[src/rtl/timing_recovery_pkg.sv]
// Shared defaults and FSM encoding for the symbol-timing recovery loop.
package timing_recovery_pkg;

    localparam int DEF_NB_TED      = 19;
    localparam int DEF_NB_INT      = 24;
    localparam int DEF_NB_CTRL     = 16;
    localparam int DEF_NB_NCO      = 16;
    localparam int DEF_NB_MU       = 8;
    localparam int DEF_NOM_STEP    = 16384;
    localparam int DEF_CTRL_LIM    = 8192;
    localparam int DEF_ACQ_LEN     = 16;
    localparam int DEF_TRACK_DELTA = 2;

    typedef enum logic [1:0] {
        IDLE  = 2'd0,
        ACQ   = 2'd1,
        TRACK = 2'd2
    } state_t;

endpackage

[src/rtl/tr_nco.sv]
// Phase-accumulator NCO: emits a symbol strobe and the fractional interval on each wrap.
module tr_nco #(
    parameter int NB_NCO  = 16,
    parameter int NB_CTRL = 16,
    parameter int NB_MU   = 8
) (
    input  logic                      clk,
    input  logic                      rst_n,
    input  logic [NB_NCO-1:0]         step,
    input  logic signed [NB_CTRL-1:0] ctrl,
    output logic                      strobe,
    output logic [NB_MU-1:0]          mu
);

    logic [NB_NCO-1:0] acc;
    logic [NB_NCO:0]   inc;
    logic [NB_NCO:0]   sum;

    // The extra top bit of sum is the carry out of the accumulator.
    assign inc = (NB_NCO+1)'(step) + (NB_NCO+1)'(ctrl);
    assign sum = {1'b0, acc} + inc;

    // NOTE: sequential state uses non-blocking assignments so every register
    // samples pre-edge values; reset here is synchronous like the rest of the codebase.
    always_ff @(posedge clk) begin
        if (!rst_n) begin
            acc    <= '0;
            strobe <= 1'b0;
            mu     <= '0;
        end else begin
            acc    <= sum[NB_NCO-1:0];
            strobe <= sum[NB_NCO];
            if (sum[NB_NCO]) mu <= sum[NB_NCO-1 -: NB_MU];
        end
    end

endmodule

[src/rtl/ted_loop_filter_nco.sv]
// PI loop filter with IDLE/ACQ/TRACK gain scheduling, driving the timing NCO.
module ted_loop_filter_nco
    import timing_recovery_pkg::*;
#(
    parameter int NB_TED      = DEF_NB_TED,
    parameter int NB_INT      = DEF_NB_INT,
    parameter int NB_CTRL     = DEF_NB_CTRL,
    parameter int NB_NCO      = DEF_NB_NCO,
    parameter int NB_MU       = DEF_NB_MU,
    parameter int NOM_STEP    = DEF_NOM_STEP,
    parameter int CTRL_LIM    = DEF_CTRL_LIM,
    parameter int ACQ_LEN     = DEF_ACQ_LEN,
    parameter int TRACK_DELTA = DEF_TRACK_DELTA
) (
    input  logic                      clk,
    input  logic                      rst_n,
    input  logic                      i_enable,
    input  logic signed [NB_TED-1:0]  i_ted,
    input  logic                      i_ted_valid,
    input  logic [4:0]                i_kp_shift,
    input  logic [4:0]                i_ki_shift,
    output logic signed [NB_CTRL-1:0] o_ctrl,
    output logic                      o_ctrl_valid,
    output logic                      o_strobe,
    output logic [NB_MU-1:0]          o_mu,
    output logic                      o_int_sat,
    output logic                      o_locked
);

    localparam int CNT_W = $clog2(ACQ_LEN + 1);
    localparam logic signed [NB_INT:0]   INT_MAX = (NB_INT+1)'((2 ** (NB_INT - 1)) - 1);
    localparam logic signed [NB_INT+1:0] CTRL_HI = (NB_INT+2)'(CTRL_LIM);

    state_t                    state, state_next;
    logic [CNT_W-1:0]          count;
    logic                      accept;
    logic [5:0]                kp_eff, ki_eff;
    logic signed [NB_TED-1:0]  p_term, i_term;
    logic signed [NB_INT:0]    integ_sum;
    logic signed [NB_INT-1:0]  integ, integ_next;
    logic                      int_clip;
    logic signed [NB_INT+1:0]  ctrl_sum;
    logic signed [NB_CTRL-1:0] ctrl_next;

    assign accept = i_enable && i_ted_valid && (state != IDLE);
    assign o_locked = (state == TRACK);

    // NOTE: every always_comb output gets a default first so no path infers a latch.
    always_comb begin
        state_next = state;
        case (state)
            IDLE:    if (i_enable) state_next = ACQ;
            ACQ:     if (accept && count == CNT_W'(ACQ_LEN - 1)) state_next = TRACK;
            default: state_next = state;
        endcase
        if (!i_enable) state_next = IDLE;
    end

    // Tracking narrows the loop bandwidth; shifts past NB_TED fill with the sign.
    always_comb begin
        kp_eff = 6'(i_kp_shift) + ((state == TRACK) ? 6'(TRACK_DELTA) : 6'd0);
        ki_eff = 6'(i_ki_shift) + ((state == TRACK) ? 6'(TRACK_DELTA) : 6'd0);
        p_term = i_ted >>> kp_eff;
        i_term = i_ted >>> ki_eff;
    end

    always_comb begin
        integ_sum  = (NB_INT+1)'(integ) + (NB_INT+1)'(i_term);
        int_clip   = 1'b0;
        integ_next = NB_INT'(integ_sum);
        if (integ_sum > INT_MAX) begin
            int_clip   = 1'b1;
            integ_next = NB_INT'(INT_MAX);
        end else if (integ_sum < -INT_MAX) begin
            int_clip   = 1'b1;
            integ_next = NB_INT'(-INT_MAX);
        end

        ctrl_sum  = (NB_INT+2)'(p_term) + (NB_INT+2)'(integ_next);
        ctrl_next = NB_CTRL'(ctrl_sum);
        if (ctrl_sum > CTRL_HI)       ctrl_next = NB_CTRL'(CTRL_HI);
        else if (ctrl_sum < -CTRL_HI) ctrl_next = NB_CTRL'(-CTRL_HI);
    end

    always_ff @(posedge clk) begin
        if (!rst_n) begin
            state        <= IDLE;
            integ        <= '0;
            count        <= '0;
            o_ctrl       <= '0;
            o_ctrl_valid <= 1'b0;
            o_int_sat    <= 1'b0;
        end else begin
            state        <= state_next;
            o_ctrl_valid <= accept;
            o_int_sat    <= accept && int_clip;
            if (!i_enable) begin
                integ  <= '0;
                o_ctrl <= '0;
                count  <= '0;
            end else if (accept) begin
                integ  <= integ_next;
                o_ctrl <= ctrl_next;
                if (state == ACQ) count <= count + CNT_W'(1);
            end
        end
    end

    // The NCO sees the registered o_ctrl, so a new update steers it one cycle later.
    tr_nco #(
        .NB_NCO  (NB_NCO),
        .NB_CTRL (NB_CTRL),
        .NB_MU   (NB_MU)
    ) u_nco (
        .clk    (clk),
        .rst_n  (rst_n),
        .step   (NB_NCO'(NOM_STEP)),
        .ctrl   (o_ctrl),
        .strobe (o_strobe),
        .mu     (o_mu)
    );

endmodule

[config.mk]
export PLATFORM = ihp-sg13g2
export DESIGN_NAME = ted_loop_filter_nco
export DESIGN_NICKNAME = d
export VERILOG_FILES = /design/src/rtl/timing_recovery_pkg.sv /design/src/rtl/tr_nco.sv /design/src/rtl/ted_loop_filter_nco.sv
export SDC_FILE = /design/constraint.sdc
export NUM_CORES = 1
export LEC_CHECK = 0
export BUFFER_PORTS_ARGS = -buffer_cell sg13g2_buf_4
export CAP_MARGIN = 20
export CORE_AREA = 22 22 198 201
export DETAILED_ROUTE_END_ITERATION = 16
export DIE_AREA = 0 0 220 223
export PLACE_DENSITY = 0.81
export SYNTH_ARGS = -nofsm -noshare
export SYNTH_HDL_FRONTEND = slang
export SYNTH_SLANG_ARGS = --single-unit
[constraint.sdc]
create_clock -name clk -period 6.4 [get_ports clk]
set_input_delay 0.64 -clock clk [delete_from_list [all_inputs] [get_ports clk]]
set_output_delay 0.64 -clock clk [all_outputs]
set_load 0.02 [all_outputs]
# Word-level counts from Yosys, hierarchy flattened
# Index checks and enable logic that the tools add are counted.
# totals
ramBits	0
output_inout_bits	28
n_memories	0
mem_bits_ro	0
latch_bits	0
register_bits	74
word_cells	45
# op_classes
shifts	2
n_mux	9
add_sub_neg	7
n_reduce_logical	10
eq_ne	4
div	0
bitwise	0
n_lt_le_gt_ge	4
n_mul	0
# ops
operator	count
24-bit two-way mux	2
19-bit by 6-bit >>> shifter with 19-bit output	2
16-bit two-way mux	2
19-bit by 24-bit adder with 25-bit output	1
24-bit by 19-bit adder with 25-bit output	1
25-bit by 15-bit > comparator with 1-bit output, second input constant	1
25-bit by 24-bit > comparator with 1-bit output, second input constant	1
25-bit by 14-bit < comparator with 1-bit output, second input constant	1
25-bit by 24-bit < comparator with 1-bit output, second input constant	1
16-bit by 16-bit adder with 17-bit output, first input constant	1
16-bit by 17-bit adder with 17-bit output	1
5-bit by 2-bit adder with 6-bit output	1
5-bit by 6-bit adder with 6-bit output	1
2-bit AND reduction	3
5-bit by 1-bit adder with 5-bit output, second input constant	1
5-bit by 4-bit equality test with 1-bit output, second input constant	1
1-bit logical AND	4
2-bit two-way mux	2
2-bit case mux with 2 select lines	1
2-bit nonzero test	2
2-bit by 1-bit equality test with 1-bit output, second input constant	1
2-bit equality test, second input constant	1
2-bit zero test	1
1-bit two-way mux	2
2-bit inequality test, second input constant	1

# Depth between registers and ports, before layout
# Gate-level depths: netlist of the first run.
# logic_depth
depth_word	12
depth_mapped	43
depth_no_buf	25

# Cells and area by module
# From an unflattened synthesis of the first run, not the netlist that was laid out.
# unflattened
hier_cells	1646
area_unflattened_um2	20399.3
# by_module_without_submodules
module	cells_each	seq_area_each_um2	area_per_inst_um2	n_inst
ted_loop_filter_nco	1297	2351.5	15870.8	1
tr_nco	349	1224.7	4528.5	1

# Least setup slack after synthesis of the first run
# No wires, ideal clock.
# synth_path
path_type	input to register
from	in i_ki_shift[0]
to	reg o_ctrl[7]
path_slack_ns	1.540
n_path_buf	16
t_arrival_ns	4.732
setup_time_ns	0.127
cell_stages	39
required_ns	6.273
path_cell_list	buf_2 -> buf_8 -> mux2_1 -> buf_1 -> mux2_1 -> a221oi_1 -> buf_1 -> and3_1 -> buf_2 -> a221oi_1 -> a21o_1 -> buf_2 -> a21o_1 -> buf_2 -> buf_8 -> a221oi_1 -> mux2_1 -> or2_1 -> (+3 left out) -> buf_4 -> o21ai_1 -> and4_1 -> buf_8 -> a22oi_1 -> nand4_1 -> buf_4 -> and4_1 -> buf_8 -> a21o_2 -> buf_8 -> a221oi_1 -> xnor2_1 -> and4_1 -> a22oi_1 -> buf_4 -> buf_16 -> o21ai_1
# synth_via
elab_chain_len	10
# synth_lines
element	line	text
from (decl)	ted_loop_filter_nco.sv:21	input logic [4:0] i_ki_shift,
5-bit by 2-bit adder with 6-bit output *	ted_loop_filter_nco.sv:62	ki_eff = 6'(i_ki_shift) + ((state == TRACK) ? 6'(TRACK_DELTA) : 6'd0);
19-bit by 6-bit >>> shifter with 19-bit output *	ted_loop_filter_nco.sv:64	i_term = i_ted >>> ki_eff;
24-bit by 19-bit adder with 25-bit output *	ted_loop_filter_nco.sv:68	integ_sum = (NB_INT+1)'(integ) + (NB_INT+1)'(i_term);
25-bit by 24-bit < comparator with 1-bit output	ted_loop_filter_nco.sv:74	end else if (integ_sum < -INT_MAX) begin
24-bit two-way mux	ted_loop_filter_nco.sv:74	
24-bit two-way mux *	ted_loop_filter_nco.sv:71	if (integ_sum > INT_MAX) begin
19-bit by 24-bit adder with 25-bit output *	ted_loop_filter_nco.sv:79	ctrl_sum = (NB_INT+2)'(p_term) + (NB_INT+2)'(integ_next);
25-bit by 14-bit < comparator with 1-bit output	ted_loop_filter_nco.sv:82	else if (ctrl_sum < -CTRL_HI) ctrl_next = NB_CTRL'(-CTRL_HI);
16-bit two-way mux	ted_loop_filter_nco.sv:82	
16-bit two-way mux *	ted_loop_filter_nco.sv:81	if (ctrl_sum > CTRL_HI) ctrl_next = NB_CTRL'(CTRL_HI);
to (signal assigned)	ted_loop_filter_nco.sv:103	o_ctrl <= ctrl_next;
to (decl)	ted_loop_filter_nco.sv:22	output logic signed [NB_CTRL-1:0] o_ctrl,
# Every way passes the cells marked *; elsewhere a longest branch is shown, timed or not.
# A chain may end at the register's enable or synchronous reset.

# Worst setup path in the final report of the first run
# layout_path
from	reg state[0]
to	reg o_ctrl[1]
# layout_via
elab_chain_len	12
# layout_lines
element	line	text
from (decl)	ted_loop_filter_nco.sv:34	state_t state, state_next;
from (signal assigned)	ted_loop_filter_nco.sv:94	state <= state_next;
2-bit equality test	ted_loop_filter_nco.sv:61, ted_loop_filter_nco.sv:62	
2-bit two-way mux	ted_loop_filter_nco.sv:61, ted_loop_filter_nco.sv:62	
5-bit by 2-bit adder with 6-bit output	ted_loop_filter_nco.sv:62	
19-bit by 6-bit >>> shifter with 19-bit output	ted_loop_filter_nco.sv:64	
24-bit by 19-bit adder with 25-bit output	ted_loop_filter_nco.sv:68	
25-bit by 24-bit < comparator with 1-bit output	ted_loop_filter_nco.sv:74	
24-bit two-way mux	ted_loop_filter_nco.sv:74	
24-bit two-way mux	ted_loop_filter_nco.sv:71	
19-bit by 24-bit adder with 25-bit output	ted_loop_filter_nco.sv:79	
25-bit by 14-bit < comparator with 1-bit output	ted_loop_filter_nco.sv:82	
16-bit two-way mux	ted_loop_filter_nco.sv:82	
16-bit two-way mux	ted_loop_filter_nco.sv:81	
# Parallel ways exist; a longest one is shown, timed or not.

==> results of run 1 <==
[final timing paths]
check,from,endpoint,slack [ps],cells past startpoint
worst max-delay path,state[0],o_ctrl[1],610,29
worst min-delay path,u_nco.mu[6],u_nco.mu[6],300,2
worst max register to register,state[0],o_ctrl[1],610,29
worst min register to register,u_nco.mu[6],u_nco.mu[6],300,2
[logic make-up (layout without fill, tap and decap cells)]
logic type	count (synthesis)	after routing	synth area share [%]
buffers and inverters	300	251	13.1
AO/OA/AOI/OAI	383	383	19.8
XOR/XNOR	97	97	7.10
multiplexers	100	100	11.1
flip-flops	73	73	18.0
AND/OR/NAND/NOR	696	696	30.9
other	1	73	0.0366
[synth_stat cells (all sizes together) (19+ instances only)]
master	count	area (um2)
nor2	174	1290
or2	22	200
nand2	159	1160
buf	232	2210
a21o	45	573
nor2b	20	181
dfrbpq	73	3580
nand2b	28	259
nand4	42	457
and3	19	241
a22oi	29	315
nand3	60	544
nor3	61	568
mux4	19	724
o21ai	146	1320
a21oi	124	1160
and2	52	472
nor4	20	229
xor2	29	421
a221oi	39	566
xnor2	68	987
inv	68	388
mux2	81	1470
[metal layers]
layer | vias to the layer above | share of wire (%)
Metal1 | 5690 | -
Metal2 | 5381 | 48
Metal3 | 553 | 43
Metal4 | 22 | 8.4
Metal5 | - | 0.29
[power breakdown]
part / internal (uW) / switching, uW
registers: 622 / 2.61
logic: 183 / 274
clock network: 377 / 164
[stage by stage]
| step | instance area (um2) | setup WS (ps) | utilization, % | instances | power (uW) |
|---|---|---|---|---|---|
| global route | 20500 | 37.4 | 65.8 | 1673 | 1700 |
| CTS | 20500 | 674 | 65.8 | 1673 | 1620 |
| floorplan | 20400 | 1540 | - | 1722 | 1020 |
| detailed placement | 19800 | 431 | 63.3 | 1649 | 1080 |
| finish | 20500 | 614 | 65.8 | 1673 | 1620 |
| global placement | 19800 | 659 | 63.3 | 1649 | 1070 |
[flip-flops by register name, indices dropped and copies added (netlist names)]
| register | count |
|---|---|
| u_nco.acc | 16 |
| o_int_sat | 1 |
| integ | 24 |
| u_nco.strobe | 1 |
| count | 5 |
| o_ctrl | 15 |
| o_ctrl_valid | 1 |
| state | 2 |
| u_nco.mu | 8 |
[worst max-delay path, delay by kind of cell, from the launching register on]
kind / cells / cell delay, ps
muxes: 1 / 220
AOI/OAI and AO/OA: 11 / 2000
buffers and inverters: 5 / 860
DFF: 1 / 230
and+or+nand+nor: 9 / 1770
xor gates and xnor gates: 3 / 570
[layout by cell type (no fill, tap or decap), drive strengths merged, types with 60 or more instances in the layout]
cell / Yosys / layout
dfrbpq: 73 / 73
o21ai: 146 / 146
xnor2: 68 / 68
nor2: 174 / 174
tiehi: 1 / 73
buf: 232 / 176
nand3: 60 / 60
inv: 68 / 75
mux2: 81 / 81
nor3: 61 / 61
nand2: 159 / 159
a21oi: 124 / 124
[final cells by class]
cell class | count | share of cell area, %
tie | 73 | 2.58
timing repair buffer | 159 | 7.76
clock buffer | 17 | 3.65
sequential | 73 | 17.4
multi-input combinational | 1276 | 66.5
clock inverter | 7 | 0.185
inverter | 68 | 1.89
==> flow_summary.toml, run 1 <==
[synth]
synth_ff_type = "dfrbpq_1"
syn_area_per_cell_um2 = 12.0
yosys_warnings = 1
ys_seq_elements = 73
synthCells = 1650
synth.distinct_cells = 42
ys_seq_area_share_pct = 18.0
synth_area_mm2 = 0.0198

[finish]
layout.nets = 1701
regArea_mm2 = 0.00358
multiInputGateArea_mm2 = 0.0137
layout-drive-gt1-share_pct = 6.16
n_antenna_cell = 0
fillers = 1702
area_delta_synth_final_pct = 3.51

[power]
p_leak_uw = 0.761
powerDensity_mw_per_mm2 = 79.1
ir_drop_mv = 4.88

[critical_path]
arrival_ps = 5950
slowest_stage = "a221oi_1"
endpoint_kind = "flop"
critPathMaxStageDelay_ps = 330
cp-start-kind = "flop"
crit_type = "flop to flop"
crit_required_ps = 6560
worst-path-max-fanout = 8
timing.critical_path.mode_cell = "o21ai_1"

[detailed_routing]
drt-wirelength-per-cell_um = 26.1
route.detailed.drc = 0
antenna_left = 0
vias = 11600
wl_metal4_um = 3690
routed-wl-metal3_um = 18900
wl_um = 43700
drt-initial-drc-count = 902
metal2_length_um = 20900
routed_via_density = 6.96
dr.pass1.iters = 5

[hold_path]
hold_path_class = "flop to flop"

[grt]
grt_util_metal3_pct = 18.1
grt_util_metal2_pct = 30.7
grt_pass1_wl_um = 69600
grt_usage_pct = 12.0
antenna_found_initial = 0
grt-ovfl-total = 0
grt_busiest_layer = "Metal2"
grt_pass1_vias = 11100
grt_max_degree = 17
gr-usage-metal4_pct = 0.644

[die]
coreArea_mm2 = 0.0312
initial_core_util_pct = 63.6
die_h_um = 223
floorplan.io_pins = 61
taps = 0
die_w_um = 220
rows = 47
die_area_mm2 = 0.0491

[cts]
cts_setup_buffers = 0
cts_hold_buffers = 0
clk_pin_slew_ps = 30
clk_latency_ps = 310
cts_sinks = 73
cts_root_buf = "buf_8"
cts_tree = "built"
cts_buffer_depth = 2
htree_levels = 4
cts_buffers = 17
cts_resized = 0

[status]
violations = "max-fanout violations"
status = "complete, but fails checks"

[placed_design]
port_buffers = 60
globalplace.congestion = 0.536
hpwl_um = 36000

[sta]
max_freq_mhz = 173
hold_viol_final = 0
post-route-period-util_pct = 90.4
setup_viol = 0
fanout_violations = 1
clock_skew_ps = 13.3
slew_headroom_pct = 80.8
fin_setup_tns_ps = 0
min_period_ps = 5790
rsz0062_at_grt = "no"
slew_viol_final = 0
worstMarginPinSlew_ps = 482
holdWs_ps = 297

[flow_run]
drv_cap = 0
(Power assumes the default switching activity.)
==> run 2: changes to the inputs <==
--- a/config.mk
+++ b/config.mk
@@ -7,10 +7,11 @@
 export LEC_CHECK = 0
 export BUFFER_PORTS_ARGS = -buffer_cell sg13g2_buf_4
 export CAP_MARGIN = 20
-export CORE_AREA = 22 22 198 201
+export CORE_AREA = 18 18 194 197
 export DETAILED_ROUTE_END_ITERATION = 16
-export DIE_AREA = 0 0 220 223
+export DIE_AREA = 0 0 212 215
 export PLACE_DENSITY = 0.81
+export RECOVER_POWER = 50
 export SYNTH_ARGS = -nofsm -noshare
 export SYNTH_HDL_FRONTEND = slang
 export SYNTH_SLANG_ARGS = --single-unit
==> run 2 against run 1 <==
- the run still ends with max-fanout violations unresolved
- largest cell class unchanged
- critical endpoint is now o_ctrl[7]
- die area fell by 7.1%
- sequential cell count did not move
- routed wire length fell by 2.3%
- critical path type unchanged
- highest routed layer unchanged
- maximum frequency fell by 0.36%
- hold slack got worse by 15 ps
- global-route usage rose by 0.57 points
- setup slack got worse by 21 ps
- cell count fell by 0.24%
- register-to-register slack got worse by 20 ps
- critical path depth did not move
==> flow_summary.toml, run 2 (synthesis results as in run 1) <==
[power]
swShare_pct = 27.0
p_leak_uw = 0.769
power.switching_uw = 438
power_frac_comb_pct = 28.2
p_int_uw = 1180
seqPwrFrac_pct = 38.5
pwr-share-clk_pct = 33.2
powerDensity_mw_per_mm2 = 79.8
finalPower_uw = 1620
ir_drop_mv = 10.4

[critical_path]
arrival_ps = 5970
critical_path.top_delay_family = "compound AO/OA/AOI/OAI gates"
r2r_setup_slack_ps = 590
crit_type = "flop to flop"
cp.depth = 29
worst-path-max-fanout = 8
crit_required_ps = 6560
cp-start-kind = "flop"
worstReg2RegEnd = "o_ctrl[7]"
critPathLaunch = "state[1]"
worst_r2r_path_depth = 29
critPathMaxStageDelay_ps = 320
worstReg2RegStart = "state[1]"
slowest_stage = "xnor2_1"
crit_path_end = "o_ctrl[7]"
endpoint_kind = "flop"
worst-path-buf-inv = 5

[grt]
antenna_found_initial = 0
grt_max_degree = 17
gr-usage-metal4_pct = 1.46
grt_usage_pct = 12.5
grt_pass1_vias = 10800
grt-ovfl-total = 0
grt_busiest_layer = "Metal2"
grt_util_metal2_pct = 31.6
grt_util_metal3_pct = 18.8
grt_pass1_wl_um = 67700

[detailed_routing]
route.detailed.drc = 0
vias = 11500
wl_um = 42700
drt-initial-drc-count = 963
antenna_left = 0
drt-wirelength-per-cell_um = 25.6
dr.pass1.iters = 5
routed_via_density = 6.86

[sta]
slew_viol_final = 0
hold_viol_final = 0
fin_setup_tns_ps = 0
rsz0062_at_grt = "no"
post-route-period-util_pct = 90.7
slew_headroom_pct = 81.5
clock_skew_ps = 27.3
holdWs_ps = 282
max_freq_mhz = 172
min_period_ps = 5810
worstMarginPinSlew_ps = 464
fanout_violations = 1
setup_viol = 0

[cts]
cts_hold_buffers = 0
cts_tree = "built"
clk_latency_ps = 310
cts_buffers = 17
htree_levels = 4
cts_setup_buffers = 0
cts_root_buf = "buf_8"
cts_sinks = 73
cts_buffer_depth = 2
cts_resized = 0
clk_pin_slew_ps = 30

[finish]
largest_reg_flops = 24
layout.nets = 1697
multiInputGateArea_mm2 = 0.0137
layout_commonest_cell = "nor2_1"
utilization_pct = 65.1
layout.cells.non_filler = 1669
layout-drive-gt1-share_pct = 4.43
top_regs = "integ: 24 flops, u_nco.acc: 16 flops, o_ctrl: 15 flops"
final_cell_mix = "nor2_1 (167), nand2_1 (156), o21ai_1 (146), buf_1 (122), a21oi_1 (118)"
max_flop_register = "integ"
n_antenna_cell = 0
fillers = 1713
area_delta_synth_final_pct = 2.33
regArea_mm2 = 0.00358

[die]
rows = 47
die_h_um = 215
initial_core_util_pct = 63.6
coreArea_mm2 = 0.0312
die_w_um = 212
die_area_mm2 = 0.0456
floorplan.io_pins = 61
taps = 0

[placed_design]
dpl.cell_count = 1641
hpwl_um = 35100
globalplace.congestion = 0.583
port_buffers = 60

[status]
status = "complete, but fails checks"
violations = "max-fanout violations"

[hold_path]
hold_path_class = "flop to flop"

[flow_run]
drv_cap = 0
==> run 2: cell types whose count changed in the layout (fill, tap and decap cells not counted), sizes merged <==
cell,delta
buf,-4
==> run 2: how the worst min path moves through the flow <==
stage / end / slack, ps / cells after the start / start
global route: u_nco.mu[7] / 290 / 1 / u_nco.mu[7]
floorplan: integ[9] / 280 / 2 / integ[9]
finish: u_nco.mu[7] / 280 / 1 / u_nco.mu[7]
global placement: u_nco.mu[7] / 270 / 1 / u_nco.mu[7]
CTS: u_nco.mu[7] / 290 / 1 / u_nco.mu[7]
detailed placement: u_nco.mu[7] / 280 / 1 / u_nco.mu[7]
==> run 2: layout make-up <==
type / count / share of cell area [%]
Tie cell: 73 / 2.61
Sequential cell: 73 / 17.6
Clock inverter: 7 / 0.188
Clock buffer: 17 / 3.69
Timing Repair Buffer: 155 / 6.69
Multi-Input combinational cell: 1276 / 67.3
Inverter: 68 / 1.91
==> run 2: per-layer routing <==
layer	share of wire (%)	wire, um	up-vias
Metal5	0.26	109	-
Metal4	8.2	3510	22
Metal3	43	18200	564
Metal2	49	20800	5187
Metal1	-	-	5677
==> run 2: stage by stage <==
step | setup slack (ps) | area, um2
6_report | 593 | 20300
5_1_grt | 61.7 | 20300
4_1_cts | 456 | 20500
3_5_place_dp | 125 | 19700
3_3_place_gp | 372 | 19700
2_1_floorplan | 1540 | 20400
==> run 2: power by group through the flow <==
stage / logic, uW / registers, uW / clock network (uW)
2_1_floorplan: 387 / 629 / 0
3_3_place_gp: 435 / 630 / 0
3_5_place_dp: 444 / 630 / 0
4_1_cts: 446 / 625 / 549
5_1_grt: 498 / 624 / 577
6_report: 458 / 625 / 539
==> run 3: changes to the inputs <==
--- a/config.mk
+++ b/config.mk
@@ -7,10 +7,10 @@
 export LEC_CHECK = 0
 export BUFFER_PORTS_ARGS = -buffer_cell sg13g2_buf_4
 export CAP_MARGIN = 20
-export CORE_AREA = 18 18 194 197
+export CORE_AREA = 18 18 201 204
 export DETAILED_ROUTE_END_ITERATION = 16
-export DIE_AREA = 0 0 212 215
-export PLACE_DENSITY = 0.81
+export DIE_AREA = 0 0 219 222
+export PLACE_DENSITY = 0.76
 export RECOVER_POWER = 50
 export SYNTH_ARGS = -nofsm -noshare
 export SYNTH_HDL_FRONTEND = slang
==> run 3 against run 2 <==
- the run still ends with max-fanout violations unresolved
- critical path depth unchanged
- cell count is 0.12% higher
- non-clock buffer count increased by 2
- total power is 0.13% higher
- sequential cell count is the same
- clock power barely moved
- largest power group unchanged
- highest routed layer unchanged
==> flow_summary.toml, run 3 (synthesis results as in run 1) <==
[status]
status = "complete, but fails checks"
violations = "max-fanout violations"

[detailed_routing]
wl_um = 43400
vias = 11600
antenna_left = 0
wl_metal4_um = 3470
dr.pass1.iters = 5
drt-wirelength-per-cell_um = 25.9
routed_via_density = 6.91
route.detailed.drc = 0
routed-wl-metal3_um = 19200
drt-initial-drc-count = 845
metal2_length_um = 20600

[finish]
largest_reg_flops = 24
final_cell_mix = "nor2_1 (167), nand2_1 (156), o21ai_1 (146), buf_1 (124), a21oi_1 (118)"
fillers = 1881
layout_commonest_cell = "nor2_1"
area_delta_synth_final_pct = 2.48
n_antenna_cell = 0
layout-drive-gt1-share_pct = 4.43
top_regs = "integ: 24 flops, u_nco.acc: 16 flops, o_ctrl: 15 flops"
layout.nets = 1699
max_flop_register = "integ"

[cts]
clk_latency_ps = 320
htree_levels = 4
cts_buffers = 17
cts_setup_buffers = 0
clk_pin_slew_ps = 30
cts_tree = "built"
cts_buffer_depth = 2
cts_root_buf = "buf_8"
cts_sinks = 73

[sta]
fanout_violations = 1
holdWs_ps = 279
post-route-period-util_pct = 90.2
worstMarginPinSlew_ps = 526
fin_setup_tns_ps = 0
setup_viol = 0
clock_skew_ps = 30.0
hold_viol_final = 0
max_freq_mhz = 173
slew_viol_final = 0
slew_headroom_pct = 79.0
min_period_ps = 5770
rsz0062_at_grt = "no"

[power]
seqPwrFrac_pct = 38.5
pwr-share-clk_pct = 33.2
p_int_uw = 1180
ir_drop_mv = 2.24
swShare_pct = 27.0
powerDensity_mw_per_mm2 = 79.8
p_leak_uw = 0.885
power_frac_comb_pct = 28.3
power.switching_uw = 439

[critical_path]
worstReg2RegEnd = "o_ctrl[2]"
crit_type = "flop to flop"
critical_path.top_delay_family = "compound AO/OA/AOI/OAI gates"
endpoint_kind = "flop"
worst_r2r_path_depth = 29
worst-path-max-fanout = 8
worst-path-buf-inv = 6
worstReg2RegStart = "state[1]"
arrival_ps = 5940
critPathMaxStageDelay_ps = 370
slowest_stage = "a221oi_1"
cp-start-kind = "flop"
crit_required_ps = 6570
r2r_setup_slack_ps = 630

[grt]
grt_pass1_vias = 11100
grt-ovfl-total = 0
grt_max_degree = 17
antenna_found_initial = 0
grt_pass1_wl_um = 69200
grt_usage_pct = 11.9

[hold_path]
hold_path_class = "flop to flop"
min_from = "u_nco.mu[7]"
min_path_cells = 1
worstHoldEndpoint = "u_nco.mu[7]"

[die]
die_w_um = 219
taps = 0
die_h_um = 222
floorplan.io_pins = 61
rows = 48
die_area_mm2 = 0.0486
coreArea_mm2 = 0.0331
initial_core_util_pct = 60.0

[placed_design]
hpwl_um = 35700
port_buffers = 60
globalplace.congestion = 0.533

[flow_run]
drv_cap = 0
-- run 3: layout make-up --
class                           instances  area (um2)  area share (%)
Inverter                               68         388            1.91
Multi-Input combinational cell       1276       13700            67.2
Sequential cell                        73        3580            17.6
Tie cell                               73         530            2.61
Clock buffer                           17         749            3.68
Timing Repair Buffer                  157        1390            6.83
Clock inverter                          7        38.1           0.187
-- run 3: power groups by stage --
stage / Sequential [uW] / Combinational, uW / Clock [uW]
6_report: 625 / 460 / 539
4_1_cts: 625 / 450 / 550
5_1_grt: 624 / 503 / 576
3_3_place_gp: 630 / 441 / 0
2_1_floorplan: 629 / 387 / 0
3_5_place_dp: 630 / 449 / 0
-- run 3: layer usage --
| layer | up-vias | global-route usage, % | part of all wire [%] |
|---|---|---|---|
| Metal1 | 5687 | - | - |
| Metal2 | 5305 | 29.3 | 47 |
| Metal3 | 544 | 18.7 | 44 |
| Metal4 | 16 | 1.07 | 8.0 |
| Metal5 | - | 0 | 0.19 |
-- run 3: repair_timing --
action | CTS | global route
hold buffers | 0 | 0
setup endpoints to repair | 0 | 1
gates resized for setup | 0 | 0
-- run 3: through the flow --
stage | instance area [um2] | setup slack (ps) | util (%) | power [uW] | cells
4_1_cts | 20500 | 769 | 62.1 | 1620 | 1671
6_report | 20300 | 628 | 61.4 | 1620 | 1671
5_1_grt | 20300 | 0.921 | 61.4 | 1700 | 1671
3_5_place_dp | 19800 | 542 | 59.7 | 1080 | 1647
2_1_floorplan | 20400 | 1540 | - | 1020 | 1722
3_3_place_gp | 19800 | 676 | 59.7 | 1070 | 1647
-- run 3: worst max-delay path by stage --
stage,startpoint,end,slack [ps],cells after the start
after floorplan,i_ki_shift[0],o_ctrl[7],1540,39
after global placement,i_ki_shift[2],o_ctrl[0],680,30
after detailed placement,i_ki_shift[1],o_ctrl[2],540,28
after CTS,state[1],o_ctrl[2],770,30
after global routing,state[1],o_ctrl[2],0.9,29
final,state[1],o_ctrl[2],630,29
-- run 3: worst register-to-register path: cells and delay by family (launching register included) --
kind	cells	stage delay (ps)
xor gates and xnor gates	1	280
DFF	1	300
and+or+nand+nor	10	1940
buffers and inverters	6	1000
AOI/OAI and AO/OA	12	2110
